**config.mk**
```make
export PLATFORM = asap7
export DESIGN_NAME = ula_acumulador_flat
export DESIGN_NICKNAME = d
export VERILOG_FILES = /design/src/rtl/ula_acumulador_if.sv /design/src/rtl/ula_acumulador.sv /design/src/flat_wrapper.sv
export SDC_FILE = /design/constraint.sdc
export NUM_CORES = 1
export LEC_CHECK = 0
export ABC_AREA = 1
export BUFFER_PORTS_ARGS = -buffer_cell BUFx2_ASAP7_75t_R
export CORE_AREA = 2 2 13.5 13.7
export CORNER = WC
export DETAILED_ROUTE_END_ITERATION = 16
export DIE_AREA = 0 0 15.5 15.7
export GPL_TIMING_DRIVEN = 0
export PLACE_DENSITY = 0.76
export SLEW_MARGIN = 20
export SYNTH_ARGS = -nofsm -noshare
export SYNTH_HDL_FRONTEND = slang
export SYNTH_SLANG_ARGS = --single-unit
export TNS_END_PERCENT = 50
```
**constraint.sdc**
```tcl
# times in ps, capacitances in fF
create_clock -name clock -period 2420 [get_ports clock]
set_input_delay 242 -clock clock [delete_from_list [all_inputs] [get_ports clock]]
set_output_delay 242 -clock clock [all_outputs]
set_load 10 [all_outputs]
```
**src/rtl/ula_acumulador_if.sv**
```systemverilog
// Bus bundle between the control FSM (master) and the accumulator ALU datapath (slave).
interface ula_acumulador_if #(
  parameter int WIDTH = 8
);
  logic [3:0]       ula_sel;
  logic             ula_re;
  logic             ac_wr;
  logic             ac_re;
  logic             mbr_wr_m;
  logic             mbr_wr_b;
  logic             mbr_re_b;
  logic [WIDTH-1:0] mem_q;
  logic [WIDTH-1:0] mem_d;
  logic [WIDTH-1:0] bus_out;
  logic [WIDTH-1:0] ac_q;
  logic             flagz;
  logic             flagn;
  logic             flagc;

  modport master (
    output ula_sel, ula_re, ac_wr, ac_re, mbr_wr_m, mbr_wr_b, mbr_re_b, mem_q,
    input  mem_d, bus_out, ac_q, flagz, flagn, flagc
  );

  modport slave (
    input  ula_sel, ula_re, ac_wr, ac_re, mbr_wr_m, mbr_wr_b, mbr_re_b, mem_q,
    output mem_d, bus_out, ac_q, flagz, flagn, flagc
  );
endinterface

```
**src/rtl/ula_acumulador.sv**
```systemverilog
// Accumulator ALU datapath: MBR, AC, registered op select and registered result with flags.
// Optional divider for op 0101 enabled by defining ULA_DIV_EN.
module ula_acumulador #(
  parameter int WIDTH = 8
) (
  input  logic              clock,
  input  logic              reset,
  ula_acumulador_if.slave   io
);
  logic [WIDTH-1:0] mbr_q, mbr_d;
  logic [WIDTH-1:0] acc_q, acc_d;
  logic [3:0]       sel_q, sel_d;
  logic [WIDTH-1:0] res_q, res_d;
  logic             resc_q, resc_d;
  logic             flagz_q, flagz_d;
  logic             flagn_q, flagn_d;
  logic             flagc_q, flagc_d;

  logic [WIDTH-1:0]   alu_res;
  logic               alu_c;
  logic [WIDTH:0]     wide;
  logic [2*WIDTH-1:0] prod;

  // ALU works only on registered operands and the registered select,
  // so nothing from ula_sel reaches AC combinationally.
  always_comb begin
    alu_res = acc_q;
    alu_c   = 1'b0;
    wide    = '0;
    prod    = '0;
    case (sel_q)
      4'b0010: begin
        wide    = {1'b0, acc_q} + {1'b0, mbr_q};
        alu_res = wide[WIDTH-1:0];
        alu_c   = wide[WIDTH];
      end
      4'b0011: begin
        wide    = {1'b0, acc_q} - {1'b0, mbr_q};
        alu_res = wide[WIDTH-1:0];
        alu_c   = wide[WIDTH];
      end
      4'b0100: begin
        prod    = acc_q * mbr_q;
        alu_res = prod[WIDTH-1:0];
        alu_c   = |prod[2*WIDTH-1:WIDTH];
      end
`ifdef ULA_DIV_EN
      4'b0101: begin
        if (mbr_q == '0) begin
          alu_res = '1;
          alu_c   = 1'b1;
        end else begin
          alu_res = acc_q / mbr_q;
        end
      end
`endif
      4'b0110: alu_res = acc_q & mbr_q;
      4'b0111: alu_res = acc_q | mbr_q;
      4'b1000: alu_res = ~acc_q;
      default: alu_res = acc_q;
    endcase
  end

  always_comb begin
    mbr_d   = mbr_q;
    acc_d   = acc_q;
    sel_d   = sel_q;
    res_d   = res_q;
    resc_d  = resc_q;
    flagz_d = flagz_q;
    flagn_d = flagn_q;
    flagc_d = flagc_q;

    if (io.mbr_wr_m) begin
      mbr_d = io.mem_q;
    end else if (io.mbr_wr_b) begin
      mbr_d = acc_q;
    end

    if (io.ula_sel != 4'b0000) begin
      sel_d = io.ula_sel;
    end

    if (io.ula_re) begin
      res_d  = alu_res;
      resc_d = alu_c;
    end

    // AC takes the previously registered result, not the one being computed now.
    if (io.ac_wr) begin
      if (io.ula_re) begin
        acc_d   = res_q;
        flagz_d = (res_q == '0);
        flagn_d = res_q[WIDTH-1];
        flagc_d = resc_q;
      end else if (io.mbr_re_b) begin
        acc_d   = mbr_q;
        flagz_d = (mbr_q == '0);
        flagn_d = mbr_q[WIDTH-1];
        flagc_d = 1'b0;
      end
    end
  end

  always_ff @(posedge clock or negedge reset) begin
    if (!reset) begin
      mbr_q   <= '0;
      acc_q   <= '0;
      sel_q   <= 4'b0000;
      res_q   <= '0;
      resc_q  <= 1'b0;
      flagz_q <= 1'b0;
      flagn_q <= 1'b0;
      flagc_q <= 1'b0;
    end else begin
      mbr_q   <= mbr_d;
      acc_q   <= acc_d;
      sel_q   <= sel_d;
      res_q   <= res_d;
      resc_q  <= resc_d;
      flagz_q <= flagz_d;
      flagn_q <= flagn_d;
      flagc_q <= flagc_d;
    end
  end

  always_comb begin
    if (io.ula_re) begin
      io.bus_out = res_q;
    end else if (io.mbr_re_b) begin
      io.bus_out = mbr_q;
    end else if (io.ac_re) begin
      io.bus_out = acc_q;
    end else begin
      io.bus_out = '0;
    end
  end

  assign io.mem_d = mbr_q;
  assign io.ac_q  = acc_q;
  assign io.flagz = flagz_q;
  assign io.flagn = flagn_q;
  assign io.flagc = flagc_q;
endmodule

```
**src/flat_wrapper.sv**
```systemverilog
// flat-port wrapper written by rule: the top's interface ports become plain ports
module ula_acumulador_flat 
#(
  parameter int WIDTH = 8
)
  (clock, reset, io_ula_sel, io_ula_re, io_ac_wr, io_ac_re, io_mbr_wr_m, io_mbr_wr_b, io_mbr_re_b, io_mem_q, io_mem_d, io_bus_out, io_ac_q, io_flagz, io_flagn, io_flagc);
  ula_acumulador_if #(.WIDTH(WIDTH)) io_i ();
  input  logic clock;
  input  logic reset;
  input wire logic [$bits(io_i.ula_sel)-1:0] io_ula_sel;
  input wire logic [$bits(io_i.ula_re)-1:0] io_ula_re;
  input wire logic [$bits(io_i.ac_wr)-1:0] io_ac_wr;
  input wire logic [$bits(io_i.ac_re)-1:0] io_ac_re;
  input wire logic [$bits(io_i.mbr_wr_m)-1:0] io_mbr_wr_m;
  input wire logic [$bits(io_i.mbr_wr_b)-1:0] io_mbr_wr_b;
  input wire logic [$bits(io_i.mbr_re_b)-1:0] io_mbr_re_b;
  input wire logic [$bits(io_i.mem_q)-1:0] io_mem_q;
  output wire logic [$bits(io_i.mem_d)-1:0] io_mem_d;
  output wire logic [$bits(io_i.bus_out)-1:0] io_bus_out;
  output wire logic [$bits(io_i.ac_q)-1:0] io_ac_q;
  output wire logic [$bits(io_i.flagz)-1:0] io_flagz;
  output wire logic [$bits(io_i.flagn)-1:0] io_flagn;
  output wire logic [$bits(io_i.flagc)-1:0] io_flagc;
  assign io_i.ula_sel = io_ula_sel;
  assign io_i.ula_re = io_ula_re;
  assign io_i.ac_wr = io_ac_wr;
  assign io_i.ac_re = io_ac_re;
  assign io_i.mbr_wr_m = io_mbr_wr_m;
  assign io_i.mbr_wr_b = io_mbr_wr_b;
  assign io_i.mbr_re_b = io_mbr_re_b;
  assign io_i.mem_q = io_mem_q;
  assign io_mem_d = io_i.mem_d;
  assign io_bus_out = io_i.bus_out;
  assign io_ac_q = io_i.ac_q;
  assign io_flagz = io_i.flagz;
  assign io_flagn = io_i.flagn;
  assign io_flagc = io_i.flagc;
  ula_acumulador #(.WIDTH(WIDTH)) u_core (.clock(clock), .reset(reset), .io(io_i));
endmodule
```
== Yosys cells after proc, flatten, opt, wreduce, memory -nomap -nowiden ==
Cells that the tools add are included.
Operators by class
  add/subtract/negate cells: 2
  multiply operators: 1
  div/mod/pow operators: 0
  magnitude comparators: 0
  eq/ne operators: 6
  shift operators: 0
  mux-type cells: 15
  bitwise logic cells: 3
  reductions and logical operators: 7
Operators with widths (count)
  2-to-1 mux 8 bit: 7
  case mux 8 bit (6 select lines): 1
  zero test 8 bit: 2
  multiplier 8 x 8 -> 16 bit: 1
  == test 4 x 3 -> 1 bit (second input constant): 3
  adder 8 x 8 -> 9 bit: 1
  subtractor 8 x 8 -> 9 bit: 1
  AND 8 bit: 1
  == test 4 x 2 -> 1 bit (second input constant): 2
  NOT 8 bit: 1
  OR 8 bit: 1
  OR reduction 8 bit: 1
  2-to-1 mux 1 bit: 6
  == test 4 bit (second input constant): 1
  nonzero test 2 bit: 2
  nonzero test 4 bit: 1
  case mux 1 bit (3 select lines): 1
  AND reduction 2 bit: 1
Storage, ports and cells
  register bits after elaboration: 32
  latch bits: 0
  memory bits (writable): 0
  ROM bits: 0
  input port bits: 20
  output and inout port bits: 27
  memories: 0

== Longest topological paths before layout ==
Gate-level depths: netlist (run 1).
  word-level depth: 3
  gate-level depth with buffers: 23
  depth with buffers taken out: 22

== Least setup slack after synthesis (run 1) ==
Ideal clock, no wire load.
  path kind: register -> register
  start: register u_core.acc_q[2] (netlist: u_core.io.ac_q[2])
  end: register u_core.resc_q
  library setup time: 36.2 ps
  arrival: 1035.2 ps
  slack: 1348.7 ps
  stages on the path, launching flop included: 22
  clock period less this slack: 1071.3 ps
  cell sequence: DFFASRHQNx1 BUFx6f INVx1 NAND2x1 FAx1 XNOR2x2 FAx1 FAx1 FAx1 INVx1 FAx1 INVx1 FAx1 INVx1 OAI21x1 NAND3x1 NOR2x1 NAND2x1 NOR2x1 NAND3x1 OAI21x1 AOI21x1
Between the ends
  longest elaborated chain between the ends: 3
Ends and longest elaborated chain
  start: declaration: RTL line ula_acumulador.sv:11  | logic [WIDTH-1:0] acc_q, acc_d;
  start signal: assignment: RTL line ula_acumulador.sv:108  | acc_q <= '0;
  start signal: assignment: RTL line ula_acumulador.sv:117  | acc_q <= acc_d;
  multiplier 8 x 8 -> 16 bit: RTL line ula_acumulador.sv:43  | prod = acc_q * mbr_q;
  OR reduction 8 bit: RTL line ula_acumulador.sv:45  | alu_c = |prod[2*WIDTH-1:WIDTH];
  case mux 1 bit (3 select lines) *: RTL line ula_acumulador.sv:31  | case (sel_q)
  end signal: assignment: RTL line ula_acumulador.sv:120  | resc_q <= resc_d;
  end: declaration: RTL line ula_acumulador.sv:14  | logic resc_q, resc_d;
Mark *: on every way between the ends. The rest lies on a longest branch, timed or not.
A chain may end at the register's enable or synchronous reset.

== Worst setup path after layout (run 1) ==
Ends and elaborated chain as after synthesis.

==> run_results.csv, run 1 <==
group,metric,value,unit
status,outcome,"complete, no violations",
detailed_routing,routed_wl,1456,um
synthesis,synth_comb_area_leader,"simple AND/OR/NAND/NOR gates",
die,start_util,49.76,%
critical_path,rrSetupSlack,1334,ps
critical_path,crit_fanout,10,
critical_path,ff2ff_path_depth,21,
die,core_area,129.8,um2
cts,cts_buffer_depth,2,
critical_path,cpMostUsedCell,"FAx1",
finish,areaGrowthSynthToFinish,12.23,%
sta,tns,0,ps
critical_path,slowest_delay,115,ps
power,finalPower,0.0001092,W
sta,fin_crit,1086,ps
cts,cts_tree,"built",
finish,fillCellCount,678,
detailed_routing,m4WireLength,212,um
critical_path,crit_type,"reg2reg",
sta,period_share,44.89,%
synthesis,synthAdderAreaFrac,13.99,%
detailed_routing,vias,4945,
cts,h-tree-depth,2,
finish,antenna_cells,0,
place,dp_slack,1318,ps
synthesis,synth_xor_area_share,8.734,%
detailed_routing,first_pass_iters,4,
critical_path,crit_arrival,1141,ps
critical_path,worstPathCellList,"BUFx6f, INVx1, NAND2x1, FAx1, XNOR2x2, FAx1, FAx1, FAx1, INVx1, FAx1, INVx1, FAx1, INVx1, OAI21x1, NAND3x1, NOR2x1, NAND2x1, NOR2x1, NAND3x1, OAI21x1, AOI21x1",
die,fp.dieH,15.70,um
die,ios,47,
hold_path,hold_path_class,"reg2reg",
cts,cts_setup_buffers,0,
critical_path,r2r_start,"u_core.io.ac_q[2]$_DFFE_PN0P_",
cts,cts_resized,0,
die,rows,42,
synthesis,synth_cells,556,
critical_path,cp-start-kind,"flip-flop",
detailed_routing,drt-m2-wl,514,um
sta,finalHoldViolations,0,
detailed_routing,drtAntennaViolNets,0,
sta,relSlewSlack,26.61,%
detailed_routing,first_iter_violations,89,
synthesis,syn_area,64.60,um2
place,portBuffers,44,
detailed_routing,routed_via_density,6.849,
place,dp_hpwl,1199,um
die,die_w,15.50,um
critical_path,r2r-end,"u_core.resc_q$_DFFE_PN0P_",
die,dieArea,243.4,um2
cts,cts.clk_slew.worst_paths,33,ps
sta,fmax,920.6,MHz
synthesis,yosysTopAreaCell,"DFFASRHQNx1",
detailed_routing,wire_per_inst,2.017,um
grt,grt_pass1_wl,2322,um
place,place_congestion,0.5894,
sta,worst_clock_skew,5.647,ps
synthesis,ys_ff_latch,31,
synthesis,yosys.area.top_type_share,18.19,%
detailed_routing,wl_m3,705,um
cts,hold_buffers,0,
synthesis,seq_area_frac_synth,18.19,%
critical_path,endpoint_kind,"flip-flop",
cts,cts_root_buffer,"BUFx4",
synthesis,synth-compound-area-share,19.91,%
synthesis,yosysUniqueCellTypes,37,
synthesis,ys_top_cells_by_area,"DFFASRHQNx1 (18%), FAx1 (14%), NOR2x1 (13%)",
cts,clock_sinks,31,
grt,overflow,0,
sta,slew_viol_final,0,
grt,grt_max_degree,32,
power,power_leakage,695.4,nW
critical_path,cp-endpoint,"u_core.resc_q$_DFFE_PN0P_",
grt,grt_pass1_vias,4528,
detailed_routing,drc,0,
sta,rsz0062_at_grt,"false",
synthesis,syn-mean-instance-area,0.1162,um2
cts,clk_latency,82,ps
grt,track_usage,7.280,%
critical_path,slowest_stage,"DFFASRHQNx1",
critical_path,cp-startpoint,"u_core.io.ac_q[2]$_DFFE_PN0P_",
finish,nNetsFinal,700,
cts,numCtsBuffers,5,
job,cap_violations,0,
critical_path,required,2475,ps
sta,setup_viol,0,
power,p_per_area,1506,nW/um2
sta,worstMarginPinSlew,234.9,ps
synthesis,yosys_warnings,1,
finish,drive_gt1_share,26.49,%
synthesis,synth_simple_gate_area_share,28.30,%
sta,layout_setup_ws,1334,ps
power,ir_worst_vdd,0.0005723,V
## layout by cell type (no fill, tap or decap), types with 3 or more instances in the layout
cell,n
XNOR2x2,3
NAND2x1,40
AND4x1,4
AO32x1,7
BUFx4,5
AND2x2,30
AND5x1,3
AOI22x1,9
INVx2,7
AO21x1,37
BUFx3,3
BUFx2,69
OA211x2,5
OA22x2,3
OAI21x1,13
TIEHIx1,31
OA21x2,5
DFFASRHQNx1,31
OR3x1,5
AND3x1,17
AO221x1,12
NOR2x1,93
INVx1,95
AOI21x1,16
NAND3x1,5
XOR2x2,30
FAx1,43
## worst max-delay path, delay by kind of cell, from the launching register on
| kind | cells | cell delay, ps |
|---|---|---|
| AOI/OAI and AO/OA | 3 | 67 |
| xor gates and xnor gates | 1 | 61 |
| DFF | 1 | 115 |
| buffers and inverters | 5 | 217 |
| and+or+nand+nor | 6 | 171 |
| adders and majority gates | 6 | 425 |
## worst min-delay path by stage
stage                                startpoint                          end  cells past startpoint
finish              u_core.io.flagc$_DFFE_PN0P_  u_core.io.flagc$_DFFE_PN0P_                      1
global route        u_core.res_q[5]$_DFFE_PN0P_  u_core.res_q[5]$_DFFE_PN0P_                      1
CTS                 u_core.res_q[5]$_DFFE_PN0P_  u_core.res_q[5]$_DFFE_PN0P_                      1
detailed placement  u_core.res_q[5]$_DFFE_PN0P_  u_core.res_q[5]$_DFFE_PN0P_                      1
global placement    u_core.io.flagc$_DFFE_PN0P_  u_core.io.flagc$_DFFE_PN0P_                      1
floorplan           u_core.io.flagc$_DFFE_PN0P_  u_core.io.flagc$_DFFE_PN0P_                      1
## through the flow
step,area [um2],utilization [%],cells,hold slack [ps]
after floorplan,65.92,-,586,79.06
after global placement,71.57,55.13,714,82.41
after detailed placement,71.57,55.13,714,83.98
after CTS,72.51,55.85,722,83.97
after global routing,72.51,55.85,722,85.69
final,72.51,55.85,722,83.80
## flip-flops by register name, summed over array words and instances, names as in the netlist
| register | cells |
|---|---|
| u_core.io.mem_d | 8 |
| u_core.io.ac_q | 8 |
| u_core.res_q | 8 |
| u_core.sel_q | 4 |
| u_core.io.flagz | 1 |
| u_core.io.flagc | 1 |
| u_core.resc_q | 1 |
## power breakdown
part,switching (W),internal [W],total (W)
logic,0.0000518,0.0000333,0.0000856
clock network,0.00000419,0.00000538,0.00000959
registers,0.00000187,0.0000120,0.0000139
total,0.0000578,0.0000506,0.000109
## final cells by class
cell class | instances | area [um2] | share of cell area (%)
buffer | 29 | 2.420 | 3.338
clock buffer | 8 | 0.9331 | 1.287
inverter | 102 | 4.564 | 6.294
multi-input combinational | 393 | 45.82 | 63.20
sequential | 31 | 11.75 | 16.21
tap | 84 | 2.449 | 3.378
tie | 31 | 1.356 | 1.870
timing repair buffer | 44 | 3.208 | 4.424
## cell usage after synthesis (all sizes together)
master,number
FA,43
OR3,5
XOR2,32
NAND2,40
AOI21,16
BUF,29
TIEHI,1
DFFASRHQN,31
AOI22,9
AND3,17
OAI21,13
NOR2,95
OR2,1
AO221,12
NAND3,5
OA21,5
XNOR2,3
AND5,3
OAI22,1
AO21,37
INV,102
AND2,30
AOI221,1
AND4,4
OA22,3
MAJ,2
OA211,5
AO32,7
AO22,1
AOI211,2
NOR3,1
## per-layer routing
layer	GRT usage [%]	part of all wire, %	vias up
M7	0	0	-
M6	0	0	0
M5	0.7529	1.6	0
M4	2.383	15	28
M3	14.73	48	405
M2	17.22	35	2713
M1	-	-	1799
## kinds of logic (layout without fill, tap and decap cells)
family	count (synthesis)	after routing
xor gates and xnor gates	35	35
buffers and inverters	131	183
other	1	31
DFF	31	31
adders and majority gates	45	45
AOI/OAI and AO/OA	112	112
and+or+nand+nor	201	201
Note: power is estimated with default switching activity, not from simulation.
==> run 2: changes to the inputs <==
PLACE_DENSITY = 0.79   (was 0.76)
clock period = 872 ps   (was 2420 ps; I/O delays follow)
==> run 2 against run 1 <==
The flow now finishes with violations (setup timing). Core utilization rose by 3.8 points. Sequential share of layout area fell by 1.0 points. Sequential power rose to 2.8 times the previous value. Flip-flop and latch count did not move. Clock skew fell by 0.25 ps. Critical path depth rose by 1. Critical endpoint unchanged. Largest power group unchanged.
==> run_results.csv, run 2 (synthesized netlist as in run 1, its figures left out) <==
group,metric,value,unit
detailed_routing,vias,5263,
power,p_per_area,4268,nW/um2
detailed_routing,first_pass_iters,4,
grt,track_usage,7.786,%
grt,grtUsagem3,16.80,%
sta,fmax,1051,MHz
finish,final_area,77.38,um2
critical_path,crit_fanout,3,
critical_path,cp-endpoint,"u_core.resc_q$_DFFE_PN0P_",
place,dpl.cell_count,714,
place,placedInstanceArea,71.98,um2
critical_path,cp-start-kind,"flip-flop",
critical_path,ff2ff_path_depth,22,
detailed_routing,drtAntennaViolNets,0,
critical_path,r2r_start,"u_core.io.mem_d[3]$_DFFE_PN0P_",
cts,numCtsBuffers,5,
cts,cts_tree,"built",
detailed_routing,routed_wl,1563,um
finish,final_util,59.60,%
die,core_area,129.8,um2
finish,drive_gt1_share,32.60,%
sta,period_share,109.1,%
finish,final_cell_count_no_fill,765,
sta,slew_viol_final,0,
cts,cts_root_buffer,"BUFx4",
cts,cts_buffer_depth,2,
cts,clk_latency,81,ps
sta,hold_ws,33.27,ps
power,power_leakage,785.1,nW
finish,antenna_cells,0,
sta,rsz0062_at_grt,"true",
cts,h-tree-depth,2,
place,portBuffers,44,
grt,grt_util_m2,17.34,%
cts,cts.clk_slew.worst_paths,32,ps
sta,worst_clock_skew,5.401,ps
critical_path,rrSetupSlack,-79,ps
sta,relSlewSlack,32.56,%
grt,grt_max_degree,32,
finish,register_area,11.75,um2
critical_path,crit_type,"reg2reg",
detailed_routing,wire_per_inst,2.043,um
finish,nNetsFinal,743,
job,cap_violations,0,
status,violations,"setup timing",
place,dp_slack,-153.8,ps
detailed_routing,drc,0,
finish,areaGrowthSynthToFinish,19.77,%
hold_path,hold_path_class,"in2reg",
critical_path,cp-startpoint,"u_core.io.mem_d[3]$_DFFE_PN0P_",
die,start_util,49.76,%
die,dieArea,243.4,um2
critical_path,endpoint_kind,"flip-flop",
die,die_w,15.50,um
grt,top_usage_layer,"M2",
detailed_routing,routed_via_density,6.880,
sta,worstMarginPinSlew,215.8,ps
finish,multiInputGateArea,46.23,um2
grt,use_m4,2.159,%
sta,setup_viol,2,
power,ir_worst_vdd,0.001689,V
sta,fin_crit,951.4,ps
critical_path,required,926,ps
place,dp_hpwl,1222,um
place,place_congestion,0.6091,
status,outcome,"finished, violations left",
finish,final_cell_mix,"INVx1 (91), BUFx2 (91), NOR2x1 (88)",
cts,clock_sinks,31,
die,fp.dieH,15.70,um
critical_path,crit_arrival,1005,ps
die,ios,47,
detailed_routing,first_iter_violations,148,
sta,finalHoldViolations,0,
critical_path,r2r-end,"u_core.resc_q$_DFFE_PN0P_",
sta,layout_setup_ws,-79.42,ps
grt,overflow,0,
die,rows,42,
grt,grt_pass1_vias,4861,
grt,grt_pass1_wl,2482,um
finish,fillCellCount,636,
==> run 2: how the worst min path moves through the flow <==
| stage | startpoint | end | slack [ps] | cells after the start |
|---|---|---|---|---|
| floorplan | reset | u_core.io.ac_q[0]$_DFFE_PN0P_ | 59 | 0 |
| finish | io_ula_sel[0] | u_core.sel_q[0]$_DFFE_PN0P_ | 33 | 2 |
| global route | io_ula_sel[0] | u_core.sel_q[0]$_DFFE_PN0P_ | 32 | 2 |
| detailed placement | u_core.res_q[5]$_DFFE_PN0P_ | u_core.res_q[5]$_DFFE_PN0P_ | 83 | 1 |
| global placement | u_core.io.flagc$_DFFE_PN0P_ | u_core.io.flagc$_DFFE_PN0P_ | 82 | 1 |
| CTS | io_ula_sel[0] | u_core.sel_q[0]$_DFFE_PN0P_ | 34 | 2 |
==> run 2: power by group <==
group	switching, W	internal [W]
sequential	0.00000504	0.0000333
clock	0.0000123	0.0000152
combinational	0.000152	0.000112
==> run 2: layout make-up <==
type	instances	share of cell area (%)
multi-input cells	393	59.75
inverters	102	6.218
plain buffers	28	3.712
repair buffers	88	8.969
clock buffers	7	1.149
flip-flops and latches	31	15.19
clock inverters	1	0.09422
tie cells	31	1.752
well taps	84	3.166
==> run 2: worst max-delay path, cell delays in order, from the launching register on <==
cell and delay (ps):
DFFASRHQNx1 96, BUFx6f 38, BUFx6f 27, NOR2x2 16, AND2x4 30, FAx1 81, XNOR2x2 74, FAx1 89
FAx1 62, FAx1 53, INVx1 38, FAx1 39, INVx1 31, FAx1 39, INVx1 28, OAI21x1 24
NAND3x1 24, NOR2x1 21, NAND2x1 23, NOR2x1 20, NAND3x1 25, OAI21x1 23, AOI21x1 20
==> run 2: metal layers <==
layer  up-vias  wire (um)
M7           -          0
M6           0          0
M5           0         32
M4          37        240
M3         463        812
M2        2879        477
M1        1884          -
==> run 2: what timing repair did <==
action | 4_1_cts | 5_1_grt
hold buffers | 0 | 0
endpoints found under the setup margin | 3 | 2
pin swaps | 21 | 22
setup buffers | 34 | 10
resized for setup | 24 | 6
==> run 2: metrics by stage <==
stage	TNS, ps	total power, W
final	-120.2	0.0003303
after global routing	-200.4	0.0003447
after CTS	-122.9	0.0003247
after detailed placement	-279.8	0.0002788
after global placement	-248.8	0.0002755
after floorplan	-127.2	0.0002522
==> run 3: changes to the inputs <==
ABC_AREA = default   (was 1)
CORE_AREA = 2 2 13.6 13.8   (was 2 2 13.5 13.7)
CTS_BUF_LIST = BUFx4_ASAP7_75t_R BUFx8_ASAP7_75t_R   (was default)
DIE_AREA = 0 0 15.6 15.8   (was 0 0 15.5 15.7)
PLACE_DENSITY = 0.78   (was 0.79)
==> run 3 against run 2 <==
The flow still finishes with violations (setup timing). Count of clock-buffer cells in the layout decreased by 1. Non-clock buffer count decreased by 6. Sequential power grew 4%. Core utilization fell by 3.2 points. Largest power group unchanged. Clock skew decreased by 0.29 ps.
==> run_results.csv, run 3 <==
group,metric,value,unit
detailed_routing,drc,0,
die,core_area,133.5,um2
grt,overflow,0,
cts,cts_tree,"built",
detailed_routing,vias,5234,
grt,grt_max_degree,32,
power,p_comb_share,82.1,%
die,fp.dieH,15.80,um
power,p_sw_share,47.94,%
job,cap_violations,0,
power,pwr-share-seq,11.3,%
hold_path,hold_path_class,"in2reg",
sta,fmax,963.1,MHz
die,rows,43,
die,start_util,48.75,%
hold_path,hold_end,"u_core.sel_q[0]$_DFFE_PN0P_",
sta,fin_crit,1038,ps
synthesis,synth_cells,546,
critical_path,crit_type,"reg2reg",
cts,cts_buffer_depth,2,
sta,rsz0062_at_grt,"true",
cts,cts_root_buffer,"BUFx4",
place,dpl.cell_count,704,
synthesis,synth_common_cells,"INVx1 (88), NOR2x1 (62), FAx1 (43)",
detailed_routing,first_iter_violations,181,
power,ir_worst_vdd,0.002033,V
synthesis,yosys_warnings,1,
critical_path,endpoint_kind,"flip-flop",
synthesis,yosysUniqueCellTypes,38,
critical_path,crit_fanout,2,
status,outcome,"finished, violations left",
finish,drive_gt1_share,40.86,%
cts,hold_buffers,0,
finish,areaGrowthSynthToFinish,15.61,%
place,place_congestion,0.6308,
die,ios,47,
cts,clk_latency,80,ps
sta,period_share,119.1,%
sta,setup_viol,2,
critical_path,cp-start-kind,"flip-flop",
grt,grt_pass1_wl,2449,um
power,p_int,0.0001833,W
die,dieArea,246.5,um2
detailed_routing,routed_wl,1563,um
sta,tns,-237.6,ps
grt,track_usage,7.613,%
synthesis,synthArstFlopShare,100.0,%
synthesis,syn_area,65.10,um2
sta,finalHoldViolations,0,
synthesis,synthFlopType,"DFFASRHQNx1",
detailed_routing,wire_per_inst,2.121,um
hold_path,holdCritStartpoint,"io_ula_sel[0]",
sta,layout_setup_ws,-166.3,ps
hold_path,hold_depth,3,
synthesis,ys_ff_latch,31,
critical_path,crit_arrival,1112,ps
detailed_routing,first_pass_iters,4,
sta,relSlewSlack,31.56,%
sta,worstMarginPinSlew,219.0,ps
critical_path,rrSetupSlack,-166,ps
critical_path,r2r_start,"u_core.io.mem_d[3]$_DFFE_PN0P_",
sta,slew_viol_final,0,
grt,grt_pass1_vias,4830,
status,violations,"setup timing",
synthesis,syn-mean-instance-area,0.1192,um2
finish,fillCellCount,701,
synthesis,yosys.area.top_type_share,18.05,%
place,dp_hpwl,1245,um
synthesis,yosysTopAreaCell,"DFFASRHQNx1",
die,die_w,15.60,um
place,portBuffers,42,
power,p_per_area,4696,nW/um2
synthesis,ys_top_cells_by_area,"DFFASRHQNx1 (18%), FAx1 (13%), NOR2x1 (8.3%)",
critical_path,required,946,ps
synthesis,yosysMostFrequentCell,"INVx1",
finish,layout_commonest_cell,"BUFx2",
finish,final_cell_mix,"BUFx2 (90), INVx1 (83), NOR2x1 (61)",
cts,h-tree-depth,2,
finish,final_cell_count_no_fill,737,
critical_path,r2r-end,"u_core.resc_q$_DFFE_PN0P_",
power,switching_power,0.0001694,W
cts,numCtsBuffers,5,
cts,clock_sinks,31,
power,power_leakage,720.4,nW
synthesis,seq_area_frac_synth,18.05,%
finish,antenna_cells,0,
detailed_routing,routed_via_density,7.102,
detailed_routing,drtAntennaViolNets,0,
critical_path,ff2ff_path_depth,19,
finish,nNetsFinal,714,
power,p_clk_share,6.6,%
cts,cts.clk_slew.worst_paths,33,ps
sta,worst_clock_skew,5.110,ps
run 3: changes by cell type in the layout (fill, tap and decap cells not counted), moves of 16 or more:
cell	delta
XNOR2x2	+27
OR2x2	+16
OA211x2	+22
OA21x2	+16
XOR2x2	-20
NOR2x1	-27
run 3: how the worst max path moves through the flow:
stage                                         from                         to  slack, ps  cells past startpoint
floorplan           u_core.io.mem_d[3]$_DFFE_PN0P_  u_core.resc_q$_DFFE_PN0P_       -193                     18
global placement     u_core.io.ac_q[0]$_DFFE_PN0P_  u_core.resc_q$_DFFE_PN0P_       -246                     19
detailed placement   u_core.io.ac_q[0]$_DFFE_PN0P_  u_core.resc_q$_DFFE_PN0P_       -263                     19
CTS                 u_core.io.mem_d[3]$_DFFE_PN0P_  u_core.resc_q$_DFFE_PN0P_       -200                     19
global route        u_core.io.mem_d[3]$_DFFE_PN0P_  u_core.resc_q$_DFFE_PN0P_       -211                     19
finish              u_core.io.mem_d[3]$_DFFE_PN0P_  u_core.resc_q$_DFFE_PN0P_       -166                     19
run 3: area by class of cell:
type | instances | area, um2 | area share [%]
Multi-Input combinational cell | 383 | 46.28 | 61.49
Sequential cell | 31 | 11.75 | 15.61
Timing Repair Buffer | 69 | 5.088 | 6.761
Inverter | 89 | 3.995 | 5.308
Buffer | 41 | 3.543 | 4.707
Tap cell | 86 | 2.508 | 3.332
Tie cell | 31 | 1.356 | 1.802
Clock buffer | 6 | 0.6853 | 0.9105
Clock inverter | 1 | 0.05832 | 0.07749
run 3: logic make-up after synthesis:
logic type      Yosys count  share of synthesized area [%]
compound gates          117                          20.85
xor+xnor                 43                          10.66
fa+ha+maj                60                          16.91
buf+inv                 131                          10.88
flops                    31                          18.05
other cells               1                        0.06719
simple gates            163                          22.58
run 3: stage by stage:
stage / total power [W] / instance area (um2) / setup slack (ps) / hold slack [ps] / util [%]
detailed placement: 0.0003173 / 72.16 / -262.9 / 92.70 / 54.03
CTS: 0.0003476 / 74.31 / -199.7 / 30.27 / 55.65
finish: 0.0003534 / 75.26 / -166.3 / 29.37 / 56.36
floorplan: 0.0002862 / 66.59 / -192.5 / 58.95 / -
global route: 0.0003682 / 75.26 / -210.8 / 27.48 / 56.36
global placement: 0.0003128 / 72.16 / -246.5 / 92.12 / 54.03
run 3: power groups by stage:
stage / clock (W) / combinational, W / sequential, W
5_1_grt: 0.0000247 / 0.000303 / 0.0000401
4_1_cts: 0.0000233 / 0.000285 / 0.0000397
3_3_place_gp: 0 / 0.000271 / 0.0000414
2_1_floorplan: 0 / 0.000246 / 0.0000403
3_5_place_dp: 0 / 0.000276 / 0.0000414
6_report: 0.0000234 / 0.000290 / 0.0000398
run 3: critical path: stages, from the launching register on:
cell and delay (ps):
DFFASRHQNx1 102, BUFx6f 36, OR2x2 36, OR3x1 46
INVx2 16, FAx1 78, XNOR2x2 75, FAx1 80
FAx1 54, FAx1 55, INVx1 33, FAx1 45
INVx1 32, FAx1 40, XOR2x2 53, XNOR2x1 34
OR5x1 77, OR3x1 45, OR4x1 51, AO221x1 47
run 3: what timing repair did:
| item | CTS | global route |
|---|---|---|
| setup buffers | 18 | 9 |
| gates cloned | 0 | 0 |
| endpoints found under the setup margin | 3 | 3 |
| pin swaps | 17 | 20 |
| gates resized for setup | 11 | 15 |
| hold endpoints to repair | 0 | 0 |
run 3: layer usage:
layer,global-route usage (%),wire length (um)
M7,0,0
M6,0,1
M5,1.213,48
M4,2.539,230
M3,15.67,770
M2,17.46,513
